<file path="src/rtl/approx_adder_monitor_pkg.sv">
// Shared definitions for the approximate adder monitor: mode encoding, adaptive
// FSM states and the lower-part-OR (LOA) approximate sum.
package approx_adder_monitor_pkg;

   localparam logic [1:0] MODE_EXACT  = 2'b00;
   localparam logic [1:0] MODE_APPROX = 2'b01;
   localparam logic [1:0] MODE_ADAPT  = 2'b10;

   typedef enum logic {
      ST_APPROX   = 1'b0,
      ST_FALLBACK = 1'b1
   } adapt_state_e;

   // Operands are zero-extended to this width before calling loa_sum.
   localparam int unsigned LOA_MAX_W = 64;

   // Low k bits are OR-ed; the upper part is added exactly with the AND of bit
   // k-1 as carry-in. k must be in 1..operand width.
   function automatic logic [LOA_MAX_W:0] loa_sum(
      input logic [LOA_MAX_W-1:0] a,
      input logic [LOA_MAX_W-1:0] b,
      input int unsigned          k
   );
      logic [LOA_MAX_W:0]   one;
      logic [LOA_MAX_W:0]   low_mask;
      logic [LOA_MAX_W:0]   upper;
      logic [LOA_MAX_W-1:0] lsb_mask;
      logic                 carry;
      one      = (LOA_MAX_W + 1)'(1);
      lsb_mask = LOA_MAX_W'(1);
      low_mask = (one << k) - one;
      carry    = |(((a & b) >> (k - 1)) & lsb_mask);
      upper    = {1'b0, a >> k} + {1'b0, b >> k} + {{LOA_MAX_W{1'b0}}, carry};
      return (upper << k) | ({1'b0, a | b} & low_mask);
   endfunction

endpackage

</file>
<file path="src/rtl/approx_adder_monitor_stats.sv">
// Error statistics and adaptive APPROX/FALLBACK controller, driven by the
// retire strobe of the output stage.
module approx_err_stats
   import approx_adder_monitor_pkg::*;
#(
   parameter int unsigned ERR_W    = 3,
   parameter int unsigned WIN      = 16,
   parameter int unsigned VIOL_MAX = 2,
   parameter int unsigned CNT_W    = 16
)(
   input  logic             clk,
   input  logic             rst_n,
   input  logic             clr_i,
   input  logic             retire_i,
   input  logic             adapt_i,
   input  logic [ERR_W-1:0] err_i,
   input  logic             viol_i,
   output logic [ERR_W-1:0] stat_max_err_o,
   output logic [CNT_W-1:0] stat_viol_cnt_o,
   output logic [CNT_W-1:0] stat_samples_o,
   output logic             fallback_o
);

   localparam int unsigned     WIN_W  = $clog2(WIN + 1);
   localparam int unsigned     VCNT_W = $clog2(VIOL_MAX + 1);
   localparam logic [WIN_W-1:0]  WIN_L  = WIN_W'(WIN);
   localparam logic [VCNT_W-1:0] VMAX_L = VCNT_W'(VIOL_MAX);

   adapt_state_e       state_q, state_d;
   logic [WIN_W-1:0]   win_q, win_d, win_inc;
   logic [VCNT_W-1:0]  wviol_q, wviol_d, wviol_inc;
   logic [CNT_W-1:0]   samples_q, viol_cnt_q;
   logic [ERR_W-1:0]   max_err_q;

   always_comb begin
      // NOTE: every signal written here is defaulted first, so no path can infer a latch.
      state_d   = state_q;
      win_d     = win_q;
      wviol_d   = wviol_q;
      win_inc   = win_q + WIN_W'(1);
      wviol_inc = wviol_q + VCNT_W'(viol_i);
      if (clr_i) begin
         state_d = ST_APPROX;
         win_d   = '0;
         wviol_d = '0;
      end else if (retire_i && adapt_i && state_q == ST_APPROX) begin
         // The violation of the closing sample is counted before the window restarts.
         if (wviol_inc >= VMAX_L) state_d = ST_FALLBACK;
         if (win_inc == WIN_L) begin
            win_d   = '0;
            wviol_d = '0;
         end else begin
            win_d   = win_inc;
            wviol_d = wviol_inc;
         end
      end
   end

   // NOTE: sequential state uses non-blocking assignments so all registers update together.
   always_ff @(posedge clk or negedge rst_n) begin
      if (!rst_n) begin
         state_q <= ST_APPROX;
         win_q   <= '0;
         wviol_q <= '0;
      end else begin
         state_q <= state_d;
         win_q   <= win_d;
         wviol_q <= wviol_d;
      end
   end

   always_ff @(posedge clk or negedge rst_n) begin
      if (!rst_n) begin
         samples_q  <= '0;
         viol_cnt_q <= '0;
         max_err_q  <= '0;
      end else if (clr_i) begin
         samples_q  <= '0;
         viol_cnt_q <= '0;
         max_err_q  <= '0;
      end else if (retire_i) begin
         if (samples_q != '1) samples_q <= samples_q + CNT_W'(1);
         if (viol_i && viol_cnt_q != '1) viol_cnt_q <= viol_cnt_q + CNT_W'(1);
         if (err_i > max_err_q) max_err_q <= err_i;
      end
   end

   assign stat_max_err_o  = max_err_q;
   assign stat_viol_cnt_o = viol_cnt_q;
   assign stat_samples_o  = samples_q;
   assign fallback_o      = (state_q == ST_FALLBACK);

endmodule

</file>
<file path="src/rtl/approx_adder_monitor.sv">
// Two-stage valid/ready approximate adder that reports the error of every
// delivered sum and falls back to exact addition in adaptive mode.
module approx_adder_monitor
   import approx_adder_monitor_pkg::*;
#(
   parameter int unsigned WIDTH    = 2,
   parameter int unsigned LOA_BITS = 1,
   parameter int unsigned ET       = 4,
   parameter int unsigned WIN      = 16,
   parameter int unsigned VIOL_MAX = 2,
   parameter int unsigned CNT_W    = 16
)(
   input  logic             clk,
   input  logic             rst_n,
   input  logic             in_valid,
   output logic             in_ready,
   input  logic [WIDTH-1:0] in_a,
   input  logic [WIDTH-1:0] in_b,
   input  logic [1:0]       mode_i,
   input  logic             clr_i,
   output logic             out_valid,
   input  logic             out_ready,
   output logic [WIDTH:0]   out_sum,
   output logic [WIDTH:0]   out_err,
   output logic             out_viol,
   output logic [WIDTH:0]   stat_max_err,
   output logic [CNT_W-1:0] stat_viol_cnt,
   output logic [CNT_W-1:0] stat_samples,
   output logic             fallback_o
);

   localparam int unsigned SUM_W = WIDTH + 1;

   logic             fallback;
   logic             s2_load, accept, use_approx_d;
   logic [SUM_W-1:0] exact_d, approx_d;

   logic             s1_valid_q, s1_use_approx_q;
   logic [1:0]       s1_mode_q;
   logic [SUM_W-1:0] s1_exact_q, s1_approx_q;

   logic             s2_valid_q, s2_viol_q, s2_adapt_q, s2_viol_d;
   logic [SUM_W-1:0] s2_sum_q, s2_err_q, s2_sum_d, s2_err_d;

   // in_ready depends only on registered occupancy and out_ready, never on in_valid.
   assign s2_load  = !s2_valid_q || out_ready;
   assign in_ready = !s1_valid_q || s2_load;
   assign accept   = in_valid && in_ready;

   assign exact_d  = {1'b0, in_a} + {1'b0, in_b};
   assign approx_d = SUM_W'(loa_sum(LOA_MAX_W'(in_a), LOA_MAX_W'(in_b), LOA_BITS));
   assign use_approx_d = (mode_i == MODE_APPROX) || (mode_i == MODE_ADAPT && !fallback);

   always_ff @(posedge clk or negedge rst_n) begin
      if (!rst_n) begin
         s1_valid_q      <= 1'b0;
         s1_use_approx_q <= 1'b0;
         s1_mode_q       <= MODE_EXACT;
         s1_exact_q      <= '0;
         s1_approx_q     <= '0;
      end else if (in_ready) begin
         s1_valid_q <= in_valid;
         if (accept) begin
            s1_use_approx_q <= use_approx_d;
            s1_mode_q       <= mode_i;
            s1_exact_q      <= exact_d;
            s1_approx_q     <= approx_d;
         end
      end
   end

   always_comb begin
      s2_sum_d = s1_use_approx_q ? s1_approx_q : s1_exact_q;
      s2_err_d = '0;
      if (s1_use_approx_q)
         s2_err_d = (s1_approx_q >= s1_exact_q) ? s1_approx_q - s1_exact_q
                                                : s1_exact_q - s1_approx_q;
      s2_viol_d = (32'(s2_err_d) > ET);
   end

   always_ff @(posedge clk or negedge rst_n) begin
      if (!rst_n) begin
         s2_valid_q <= 1'b0;
         s2_sum_q   <= '0;
         s2_err_q   <= '0;
         s2_viol_q  <= 1'b0;
         s2_adapt_q <= 1'b0;
      end else if (s2_load) begin
         s2_valid_q <= s1_valid_q;
         if (s1_valid_q) begin
            s2_sum_q   <= s2_sum_d;
            s2_err_q   <= s2_err_d;
            s2_viol_q  <= s2_viol_d;
            s2_adapt_q <= (s1_mode_q == MODE_ADAPT);
         end
      end
   end

   approx_err_stats #(
      .ERR_W    (SUM_W),
      .WIN      (WIN),
      .VIOL_MAX (VIOL_MAX),
      .CNT_W    (CNT_W)
   ) u_stats (
      .clk             (clk),
      .rst_n           (rst_n),
      .clr_i           (clr_i),
      .retire_i        (s2_valid_q && out_ready),
      .adapt_i         (s2_adapt_q),
      .err_i           (s2_err_q),
      .viol_i          (s2_viol_q),
      .stat_max_err_o  (stat_max_err),
      .stat_viol_cnt_o (stat_viol_cnt),
      .stat_samples_o  (stat_samples),
      .fallback_o      (fallback)
   );

   assign out_valid  = s2_valid_q;
   assign out_sum    = s2_sum_q;
   assign out_err    = s2_err_q;
   assign out_viol   = s2_viol_q;
   assign fallback_o = fallback;

endmodule

</file>
<file path="config.mk">
export PLATFORM = ihp-sg13g2
export DESIGN_NAME = approx_adder_monitor
export DESIGN_NICKNAME = d
export VERILOG_FILES = /design/src/rtl/approx_adder_monitor_pkg.sv /design/src/rtl/approx_adder_monitor_stats.sv /design/src/rtl/approx_adder_monitor.sv
export SDC_FILE = /design/constraint.sdc
export NUM_CORES = 1
export LEC_CHECK = 0
export BUFFER_PORTS_ARGS = -buffer_cell sg13g2_buf_4
export CAP_MARGIN = 20
export CORE_MARGIN = 20
export CORE_UTILIZATION = 55
export CTS_BUF_LIST = sg13g2_buf_4 sg13g2_buf_8
export CTS_CLUSTER_DIAMETER = 60
export DETAILED_ROUTE_END_ITERATION = 16
export HOLD_SLACK_MARGIN = 0.08
export PLACE_DENSITY = 0.9
export SYNTH_ARGS = -nofsm -noshare
export SYNTH_HDL_FRONTEND = slang
export SYNTH_SLANG_ARGS = --single-unit
</file>
<file path="constraint.sdc">
create_clock -name clk -period 2.3 [get_ports clk]
set_clock_uncertainty 0.1 [all_clocks]
set_input_delay 0.46 -clock clk [delete_from_list [all_inputs] [get_ports clk]]
set_output_delay 0.46 -clock clk [all_outputs]
set_load 0.005 [all_outputs]
</file>
**Word-level counts from Yosys, hierarchy flattened**

Cells that the tools add are included.

- Register bits after elaboration: 62
- Latch bits: 0
- Output and inout port bits: 45
- Bits of input ports: 11
- Memories kept: 0
- Memory bits (read-only): 0
- Memory bits (writable): 0

- Add/subtract/negate cells: 9
- Bitwise operators: 4
- Multiply operators: 0
- Mux-type cells: 21
- Shifts and indexed selects: 0
- Magnitude comparators: 4
- Reductions and logical operators: 24
- Equal/unequal tests: 6
- Div/mod/pow operators: 0

Operators by type and width:

| cell | count |
|---|---|
| 16-bit two-way mux | 6 |
| 16-bit by 1-bit adder with 16-bit output (second input constant) | 2 |
| 16-bit inequality test (second input constant) | 2 |
| 3-bit two-way mux | 6 |
| 5-bit two-way mux | 3 |
| 2-bit AND reduction | 6 |
| 2-bit nonzero test | 6 |
| 1-bit logical AND | 6 |
| 2-bit two-way mux | 3 |
| 3-bit subtractor | 2 |
| 5-bit by 1-bit adder with 5-bit output (second input constant) | 1 |
| 5-bit equality test (second input constant) | 1 |
| 2-bit by 1-bit adder with 2-bit output | 2 |
| 2-bit equality test (second input constant) | 2 |
| 2-bit by 2-bit adder with 3-bit output | 1 |
| 3-bit greater-or-equal comparator | 1 |
| 3-bit > comparator | 1 |
| 3-bit > comparator (second input constant) | 1 |
| 1-bit zero test | 3 |
| 1-bit logical OR | 3 |
| 1-bit two-way mux | 3 |
| 3-bit by 1-bit OR with 3-bit output | 1 |
| 1-bit by 1-bit adder with 2-bit output | 1 |
| 2-bit by 1-bit equality test with 1-bit output (second input constant) | 1 |
| other kinds (4) | 4 |

**Longest topological paths before layout**

Gate-level depths: netlist of run 1.

- Depth after elaboration: 5
- Depth in mapped cells: 7

**By module**

From an unflattened synthesis of run 1, not the netlist that was laid out.

- Cell total of the unflattened synthesis: 304
- Area total of the unflattened synthesis: 5434.1 µm²

Modules (own cells, without submodules):

| module | cells each | instances | area an instance (µm²) |
|---|---|---|---|
| approx_err_stats | 250 | 1 | 4124.1 |
| approx_adder_monitor | 54 | 1 | 1310.0 |

**Least setup slack after synthesis of run 1**

Ideal clock, no wire load.

- Path kind: input -> register
- Start: input port out_ready
- End: register u_stats.samples_q[14] (netlist: u_stats.stat_samples_o[14])
- Buffers on the path: 2
- Stages on the path: 7
- Arrival time: 1227 ps
- Library setup time: 117 ps
- Setup slack: 856 ps
- Cells stage by stage: and2_1 -> buf_2 -> nand4_1 -> buf_4 -> nor4_2 -> mux2_1 -> and2_1

- Word-level cells in the longest chain between the ends: 3

Ends and longest elaborated chain:

| element | line | text |
|---|---|---|
| start, declared | approx_adder_monitor.sv:22 | `input logic out_ready,` |
| 1-bit logical AND | approx_adder_monitor.sv:108 | `.retire_i (s2_valid_q && out_ready),` |
| 2-bit nonzero test (no source line) | -- |  |
| 2-bit AND reduction (no source line) | -- |  |
| end signal, assigned | approx_adder_monitor_stats.sv:82 | `if (samples_q != '1) samples_q <= samples_q + CNT_W'(1);` |
| end, declared | approx_adder_monitor_stats.sv:32 | `logic [CNT_W-1:0] samples_q, viol_cnt_q;` |

No other way between the ends.
A chain may end at the register's enable or synchronous reset.

**Worst setup path after layout of run 1**

- Start: register u_stats.samples_q[3] (netlist: u_stats.stat_samples_o[3])
- End: register u_stats.samples_q[14] (netlist: u_stats.stat_samples_o[14])

- Word-level cells in the longest chain between the ends: 4
- Elaborated cells on any way between the ends: 7
- Those cells by class: add/sub (1); eq/ne (1); mux (3); reduce/logical (2)

Ends and longest elaborated chain:

| element | line | text |
|---|---|---|
| 16-bit by 1-bit adder with 16-bit output | approx_adder_monitor_stats.sv:82 |  |
| 16-bit two-way mux | approx_adder_monitor_stats.sv:82 |  |
| 16-bit two-way mux | approx_adder_monitor_stats.sv:81 | `end else if (retire_i) begin` |
| 16-bit two-way mux | approx_adder_monitor_stats.sv:77 | `end else if (clr_i) begin` |

Parallel ways exist; a longest one is shown, timed or not. The select of a mux whose other input is x is not followed.

==> results of run 1 <==
-- worst reg2reg max path, delay by kind of cell (launching register included) --
| kind | cells | stage delay (ns) |
|---|---|---|
| and+or+nand+nor | 4 | 0.88 |
| DFF | 1 | 0.24 |
| muxes | 1 | 0.21 |
-- layer usage --
metal | up-vias | track usage [%] | routed length, um
Metal5 | - | 0 | 0
Metal4 | 0 | 0 | 162
Metal3 | 42 | 10.1 | 3680
Metal2 | 1015 | 18.5 | 5250
Metal1 | 1246 | - | -
-- cells by family (layout without fill, tap and decap cells) --
| group | count (synthesis) | count (layout) | share of synthesized area (%) |
|---|---|---|---|
| muxes | 7 | 7 | 2.41 |
| xor gates and xnor gates | 27 | 27 | 7.44 |
| DFF | 60 | 60 | 55.8 |
| buffers and inverters | 23 | 109 | 2.82 |
| and+or+nand+nor | 136 | 136 | 23.0 |
| AOI/OAI and AO/OA | 49 | 49 | 8.57 |
-- synth_stat cells (all sizes together) --
cell / number
dfrbpq: 60
nor2: 39
a21oi: 27
nand2: 24
xnor2: 21
o21ai: 19
inv: 16
nor3: 14
nand3: 12
and2: 10
nand4: 9
nand2b: 8
buf: 7
mux2: 7
xor2: 6
and3: 5
nor4: 5
nor2b: 4
or2: 4
a22oi: 2
a21o: 1
and4: 1
nand3b: 1
-- cell type report --
cell class / instances / area (um^2) / share of cell area (%)
clock buffer: 17 / 392 / 5.99
clock inverter: 4 / 21.8 / 0.333
inverter: 16 / 87.1 / 1.33
timing repair buffer: 72 / 925 / 14.1
sequential: 60 / 2940 / 44.9
multi-input combinational: 219 / 2180 / 33.3
-- worst max path at each step --
stage	end	cells past startpoint	slack (ns)
floorplan	u_stats.stat_samples_o[14]$_DFFE_PN0P_	7	0.86
global placement	u_stats.stat_samples_o[14]$_DFFE_PN0P_	6	0.55
detailed placement	u_stats.stat_samples_o[14]$_DFFE_PN0P_	6	0.50
CTS	u_stats.stat_samples_o[14]$_DFFE_PN0P_	5	0.77
global route	u_stats.stat_samples_o[14]$_DFFE_PN0P_	5	0.67
finish	u_stats.stat_samples_o[14]$_DFFE_PN0P_	5	0.76
-- through the flow --
stage | hold WS (ns) | cells | power [uW]
after global placement | 0.164 | 367 | 1620
after floorplan | 0.155 | 302 | 1550
after global routing | 0.164 | 388 | 2500
final | 0.182 | 388 | 2420
after CTS | 0.177 | 388 | 2440
after detailed placement | 0.173 | 367 | 1630
-- registers in the layout, summed over array words and instances (netlist names), 2 cells and up --
signal / cells
u_stats.stat_samples_o: 16
u_stats.stat_viol_cnt_o: 16
u_stats.win_q: 5
out_err: 3
out_sum: 3
s1_exact_q: 3
u_stats.stat_max_err_o: 3
s1_mode_q: 2
u_stats.wviol_q: 2
-- report_power, final --
group / switching (uW) / total [uW] / internal [uW]
sequential: 20.7 / 1490 / 1460
clock: 282 / 810 / 528
combinational: 61.9 / 126 / 63.6
total: 365 / 2420 / 2060
==> qor.csv, run 1 <==
metric;value;unit
outcome;finished, violations left;
violations;fanout limit;
clkLatencyLatePin;0.33;ns
startpoint;u_stats.stat_samples_o[3]$_DFFE_PN0P_;
maxCapViolations;0;
cts_setup_buffers;0;
setup_tns;0;ns
slowest_stage;nand4_1;
cts_buffer_depth;2;
ys_seq_area_share;55.8;%
cts_root_buffer;buf_4;
mostFrequentLayoutCell;dfrbpq_1;
vias;2303;
synthCells;302;
grt_overflow_total;0;
die_h;138;um
numPortBuffers;55;
cp_cell_sequence;and4_1 -> nand4_1 -> nor4_2 -> mux2_1 -> and2_1;
grt_max_degree;17;
htreeDepth;4;
tapCellCount;0;
drt_wl_total;9100;um
crit_fanout;7;
p_leak;0.210;uW
setup_viol;0;
crit_type;flop to flop;
r2r_start;u_stats.stat_samples_o[3]$_DFFE_PN0P_;
r2r_setup_slack;0.76;ns
fin_crit;1.54;ns
fin_area;6550;um^2
routabilityCongestion;0.542;
ir_worst_vdd;0.00308;V
final_util;71.1;%
synth_top_area_share;55.8;%
worst_slew_pin_slew;0.382;ns
cts.clk_slew.worst_paths;0.03;ns
worst-path-buf-inv;0;
antenna_found_initial;0;
slew_headroom;84.8;%
slew_violations;0;
crit_path_max_incr_delay;0.36;ns
fp.dieW;138;um
drt_iter0_markers;167;
cp-start-kind;flop;
crit_path_end_kind;flop;
hold_buffers;0;
hp-class;flop to flop;
grtUsageTotal;6.87;%
yosysTopAreaCell;dfrbpq_1;
ios;56;
min_period_over_period;67.1;%
placed_area;6130;um^2
critPathTopFamily;simple AND/OR/NAND/NOR gates;
initial_core_util;57.2;%
critical_path_arrival;1.66;ns
synth_warnings;1;
required;2.42;ns
area_growth;24.2;%
num-fill-cells;428;
antenna_cells;0;
design.core.area;9210;um^2
drc_errors;0;
grt_pass1_wl;14400;um
drtAntennaViolNets;0;
pre_cts_slack;0.501;ns
syn_area;5270;um^2
r2r-end;u_stats.stat_samples_o[14]$_DFFE_PN0P_;
ys_ff_latch;60;
whs_path_depth;2;
ff2ff_path_depth;5;
hold_viol;0;
layout-drive-gt1-share;20.4;%
drv_fanout;1;
nNetsFinal;397;
grt_pass1_vias;2285;
cts_tree;done;
dieArea;19000;um^2
hp-start;s1_exact_q[1]$_DFFE_PN0P_;
powerDensity;370;nW/um^2
rsz0062_at_grt;false;
cts.sinks;60;
cts_resized;0;
rows;25;
dp_hpwl;7160;um
final_cell_mix;60 x dfrbpq_1, 56 x buf_4, 39 x nor2_1;
synth_area_leaders;dfrbpq_1 56%, xnor2_1 5.8%, nor2_1 5.4%;
ys_types;28;
avgSynthCellArea;17.5;um^2
cts_buffers;17;
fmax;648;MHz
drtPass1Iterations;4;
synth_fp_nets;313;
routedWlPerCell;23.5;um
via_per_inst;5.94;
timing.final.ws_setup;0.757;ns
hold_end;s1_exact_q[1]$_DFFE_PN0P_;
Note: power is estimated with default switching activity, not from simulation.
==> run 2, diff against run 1 <==
==> constraint.sdc (replaced) <==
create_clock -name clk -period 1.5 [get_ports clk]
set_clock_uncertainty 0.1 [all_clocks]
set_input_delay 0.3 -clock clk [delete_from_list [all_inputs] [get_ports clk]]
set_output_delay 0.3 -clock clk [all_outputs]
set_load 0.005 [all_outputs]
==> qor.csv, run 2 (synthesis gave the netlist of run 1 again) <==
metric;value;unit
outcome;finished, violations left;
violations;fanout limit;
htreeDepth;4;
dieArea;19000;um^2
vias;2378;
worst_slew_pin_slew;0.334;ns
min_period_over_period;93.8;%
dp_hpwl;7540;um
clkLatencyLatePin;0.33;ns
finalPower;3740;uW
numPortBuffers;55;
cts.sinks;60;
crit_path_end_kind;primary output;
grt_max_degree;17;
hold_viol;0;
grt_pass1_wl;15900;um
grt_overflow_total;0;
drt_iter0_markers;144;
cts_tree;done;
tapCellCount;0;
cp-start-kind;flop;
p_leak;0.205;uW
antenna_cells;0;
cts.clk_slew.worst_paths;0.03;ns
initial_core_util;57.2;%
crit_type;flop to primary output;
cts_buffer_depth;2;
ff2ff_path_depth;6;
mostFrequentLayoutCell;dfrbpq_1;
ios;56;
cts_buffers;17;
fmax;711;MHz
grtUsageTotal;7.46;%
setup_tns;0;ns
critical_path_arrival;1.01;ns
routedWlPerCell;24.5;um
whs_path_depth;4;
drt_wl_total;9890;um
routabilityCongestion;0.541;
powerDensity;555;nW/um^2
fp.dieW;138;um
setup_viol;0;
hp-class;primary input to flop;
grt_pass1_vias;2454;
rows;25;
slew_headroom;86.7;%
drtPass1Iterations;4;
r2r_start;u_stats.stat_samples_o[5]$_DFFE_PN0P_;
slew_violations;0;
required;1.10;ns
area_growth;27.8;%
final_cell_mix;60 x dfrbpq_1, 56 x buf_4, 39 x nor2_1;
cts_resized;0;
via_per_inst;5.90;
drv_fanout;1;
fin_crit;1.41;ns
ir_worst_vdd;0.00785;V
maxCapViolations;0;
drtAntennaViolNets;0;
antenna_found_initial;0;
fin_area;6740;um^2
placed_area;6210;um^2
crit_fanout;7;
hold_slack;0.154;ns
die_h;138;um
drc_errors;0;
hold_end;s1_exact_q[2]$_DFFE_PN0P_;
layout-drive-gt1-share;20.1;%
cts_root_buffer;buf_4;
r2r-end;u_stats.stat_samples_o[12]$_DFFE_PN0P_;
hp-start;in_b[1];
r2r_setup_slack;0.12;ns
rsz0062_at_grt;false;
design.core.area;9210;um^2
nNetsFinal;412;
-- run 2: cell count changes in the layout (fill, tap and decap cells not counted) --
cell           change
dlygate4sd3_1      +7
buf_8              +1
buf_1              +6
buf_2              +1
-- run 2: critical path, stage by stage (launching register included) --
cell,delay (ns)
dfrbpq_1,0.28
nand3b_1,0.26
buf_4,0.14
-- run 2: worst max path at each step --
stage,startpoint,endpoint,slack (ns),cells after the start
2_1_floorplan,out_ready,u_stats.stat_samples_o[14]$_DFFE_PN0P_,0.22,7
3_3_place_gp,out_ready,u_stats.stat_samples_o[13]$_DFFE_PN0P_,0.15,7
3_5_place_dp,out_ready,u_stats.stat_samples_o[12]$_DFFE_PN0P_,0.11,7
4_1_cts,out_valid$_DFFE_PN0P_,in_ready,0.1,2
5_1_grt,u_stats.stat_viol_cnt_o[0]$_DFFE_PN0P_,u_stats.stat_viol_cnt_o[13]$_DFFE_PN0P_,0.007,6
6_report,out_valid$_DFFE_PN0P_,in_ready,0.09,2
-- run 2: report_power, final --
group          switching, uW  internal (uW)  total (uW)
Clock                    444            809        1250
Sequential              33.9           2250        2280
Combinational           99.4            111         211
-- run 2: metal layers --
layer | global-route usage [%] | up-vias | wire length, um
Metal2 | 19.9 | 1055 | 5730
Metal1 | - | 1272 | -
Metal3 | 10.9 | 51 | 3900
Metal5 | 0 | - | 0
Metal4 | 0.171 | 0 | 267
-- run 2: area by class of cell --
| cell class | count | area, um^2 |
|---|---|---|
| multi-input combinational | 219 | 2180 |
| clock buffer | 17 | 392 |
| clock inverter | 4 | 21.8 |
| timing repair buffer | 87 | 1120 |
| fill | 403 | 2470 |
| inverter | 16 | 87.1 |
| sequential | 60 | 2940 |
-- run 2: what timing repair did --
action | in CTS | in global routing
endpoints found under the hold margin | 9 | 0
hold buffers | 7 | 0
setup buffers | 0 | 0
-- run 2: per-stage QoR --
step,setup WS [ns],util (%),std cells
6_report,0.0929,73.2,403
3_3_place_gp,0.150,67.4,375
5_1_grt,0.00728,73.2,403
3_5_place_dp,0.108,67.4,375
2_1_floorplan,0.216,-,302
4_1_cts,0.0996,73.2,403
==> run 3, diff against run 2 <==
==> constraint.sdc (replaced) <==
create_clock -name clk -period 1.5 [get_ports clk]
set_clock_uncertainty 0.1 [all_clocks]
set_input_delay 0.225 -clock clk [delete_from_list [all_inputs] [get_ports clk]]
set_output_delay 0.225 -clock clk [all_outputs]
set_load 0.005 [all_outputs]
==> qor.csv, run 3 (synthesis gave the netlist of run 1 again) <==
metric;value;unit
outcome;finished, violations left;
violations;fanout limit;
cp_common_cell;nand3_1;
critPathTopFamily;buffers and inverters;
ios;56;
slowest_stage;dlygate4sd3_1;
initial_core_util;57.2;%
slew_headroom;87.8;%
final_cells;406;
area_growth;28.8;%
slew_violations;0;
grtUsageTotal;7.17;%
placed_cells;373;
grt_pass1_wl;15400;um
r2r_setup_slack;0.12;ns
antenna_cells;0;
hold_viol;0;
grt_pass1_vias;2338;
drv_fanout;1;
drc_errors;0;
mostFrequentLayoutCell;dfrbpq_1;
final_util;73.7;%
numPortBuffers;55;
dieArea;19000;um^2
crit_path_max_incr_delay;0.36;ns
fin_crit;1.45;ns
clkLatencyLatePin;0.32;ns
via_per_inst;5.88;
drt_iter0_markers;151;
cts_tree;done;
ir_worst_vdd;0.00343;V
cts_buffer_depth;2;
required;1.60;ns
cts_root_buffer;buf_4;
ff2ff_path_depth;6;
fmax;691;MHz
final_cell_mix;60 x dfrbpq_1, 56 x buf_4, 39 x nor2_1;
crit_type;primary input to flop;
htreeDepth;4;
grt_max_degree;17;
antenna_found_initial;0;
worst-path-buf-inv;3;
tapCellCount;0;
maxCapViolations;0;
hp-start;u_stats.win_q[4]$_DFFE_PN0P_;
layout-drive-gt1-share;20.2;%
r2r-end;u_stats.stat_samples_o[12]$_DFFE_PN0P_;
fin_area;6790;um^2
fp.dieW;138;um
grt_overflow_total;0;
design.core.area;9210;um^2
hp-class;flop to flop;
drtPass1Iterations;4;
critical_path_arrival;1.55;ns
drtAntennaViolNets;0;
whs_path_depth;2;
min_period_over_period;96.5;%
routedWlPerCell;24.2;um
powerDensity;552;nW/um^2
routabilityCongestion;0.540;
hold_end;u_stats.win_q[4]$_DFFE_PN0P_;
r2r_start;u_stats.stat_samples_o[4]$_DFFE_PN0P_;
cts.clk_slew.worst_paths;0.03;ns
die_h;138;um
placed_area;6180;um^2
cts_buffers;17;
nNetsFinal;415;
p_leak;0.197;uW
cp-start-kind;primary input;
crit_fanout;6;
worst_slew_pin_slew;0.307;ns
drt_wl_total;9810;um
dp_hpwl;7540;um
cts.sinks;60;
setup_viol;0;
cp_cell_sequence;dlygate4sd3_1 -> buf_4 -> nand3_1 -> nor4_2 -> buf_2 -> nand3_1 -> xor2_1 -> nor2_1;
vias;2388;
rows;25;
crit_path_end_kind;flop;
==> run 3: worst max-delay path by stage <==
stage / startpoint / end / slack (ns) / depth (start not counted)
after floorplan: u_stats.stat_viol_cnt_o[0]$_DFFE_PN0P_ / u_stats.stat_viol_cnt_o[14]$_DFFE_PN0P_ / 0.26 / 5
after detailed placement: out_ready / u_stats.stat_viol_cnt_o[14]$_DFFE_PN0P_ / 0.08 / 6
after global placement: out_ready / u_stats.stat_viol_cnt_o[14]$_DFFE_PN0P_ / 0.15 / 6
after CTS: out_ready / u_stats.stat_viol_cnt_o[14]$_DFFE_PN0P_ / 0.03 / 7
final: out_ready / u_stats.stat_viol_cnt_o[11]$_DFFE_PN0P_ / 0.05 / 8
after global routing: out_ready / u_stats.stat_viol_cnt_o[11]$_DFFE_PN0P_ / -0.003 / 8
==> run 3: cell type report <==
class,instances,area [um^2]
Multi-Input combinational cell,219,2190
Fill cell,437,2420
Clock inverter,4,21.8
Clock buffer,17,392
Timing Repair Buffer,90,1160
Sequential cell,60,2940
Inverter,16,87.1
==> run 3: worst min-delay path, stage by stage, from the launching register on <==
cell	delay [ns]
dfrbpq_1	0.18
inv_1	0.03
nor3_1	0.04
==> run 3: metal layers <==
| metal | up-vias | GRT usage [%] | wire [um] |
|---|---|---|---|
| Metal2 | 1043 | 19.6 | 5510 |
| Metal3 | 65 | 10.3 | 3940 |
| Metal5 | - | 0 | 0 |
| Metal1 | 1280 | - | - |
| Metal4 | 0 | 0 | 354 |
==> run 3: report_power, final <==
part           total (uW)  internal, uW  switching (uW)
logic                 217           115             102
clock network        1250           808             442
registers            2280          2250            31.8
total                3750          3170             576
==> run 3: repair_timing <==
item,in CTS,in global routing
endpoints found under the hold margin,17,0
gates resized for setup,0,1
hold buffers,11,0
endpoints found under the setup margin,0,4
setup buffers,0,1
==> run 3: stage by stage <==
step           power, uW  setup TNS (ns)  hold WS (ns)  worst slack (ns)
6_report            3750               0         0.182            0.0527
3_3_place_gp        2490               0         0.165             0.153
4_1_cts             3770               0         0.185            0.0289
2_1_floorplan       2380               0         0.155             0.259
3_5_place_dp        2500               0         0.176            0.0840
5_1_grt             3860        -0.00296         0.200          -0.00296
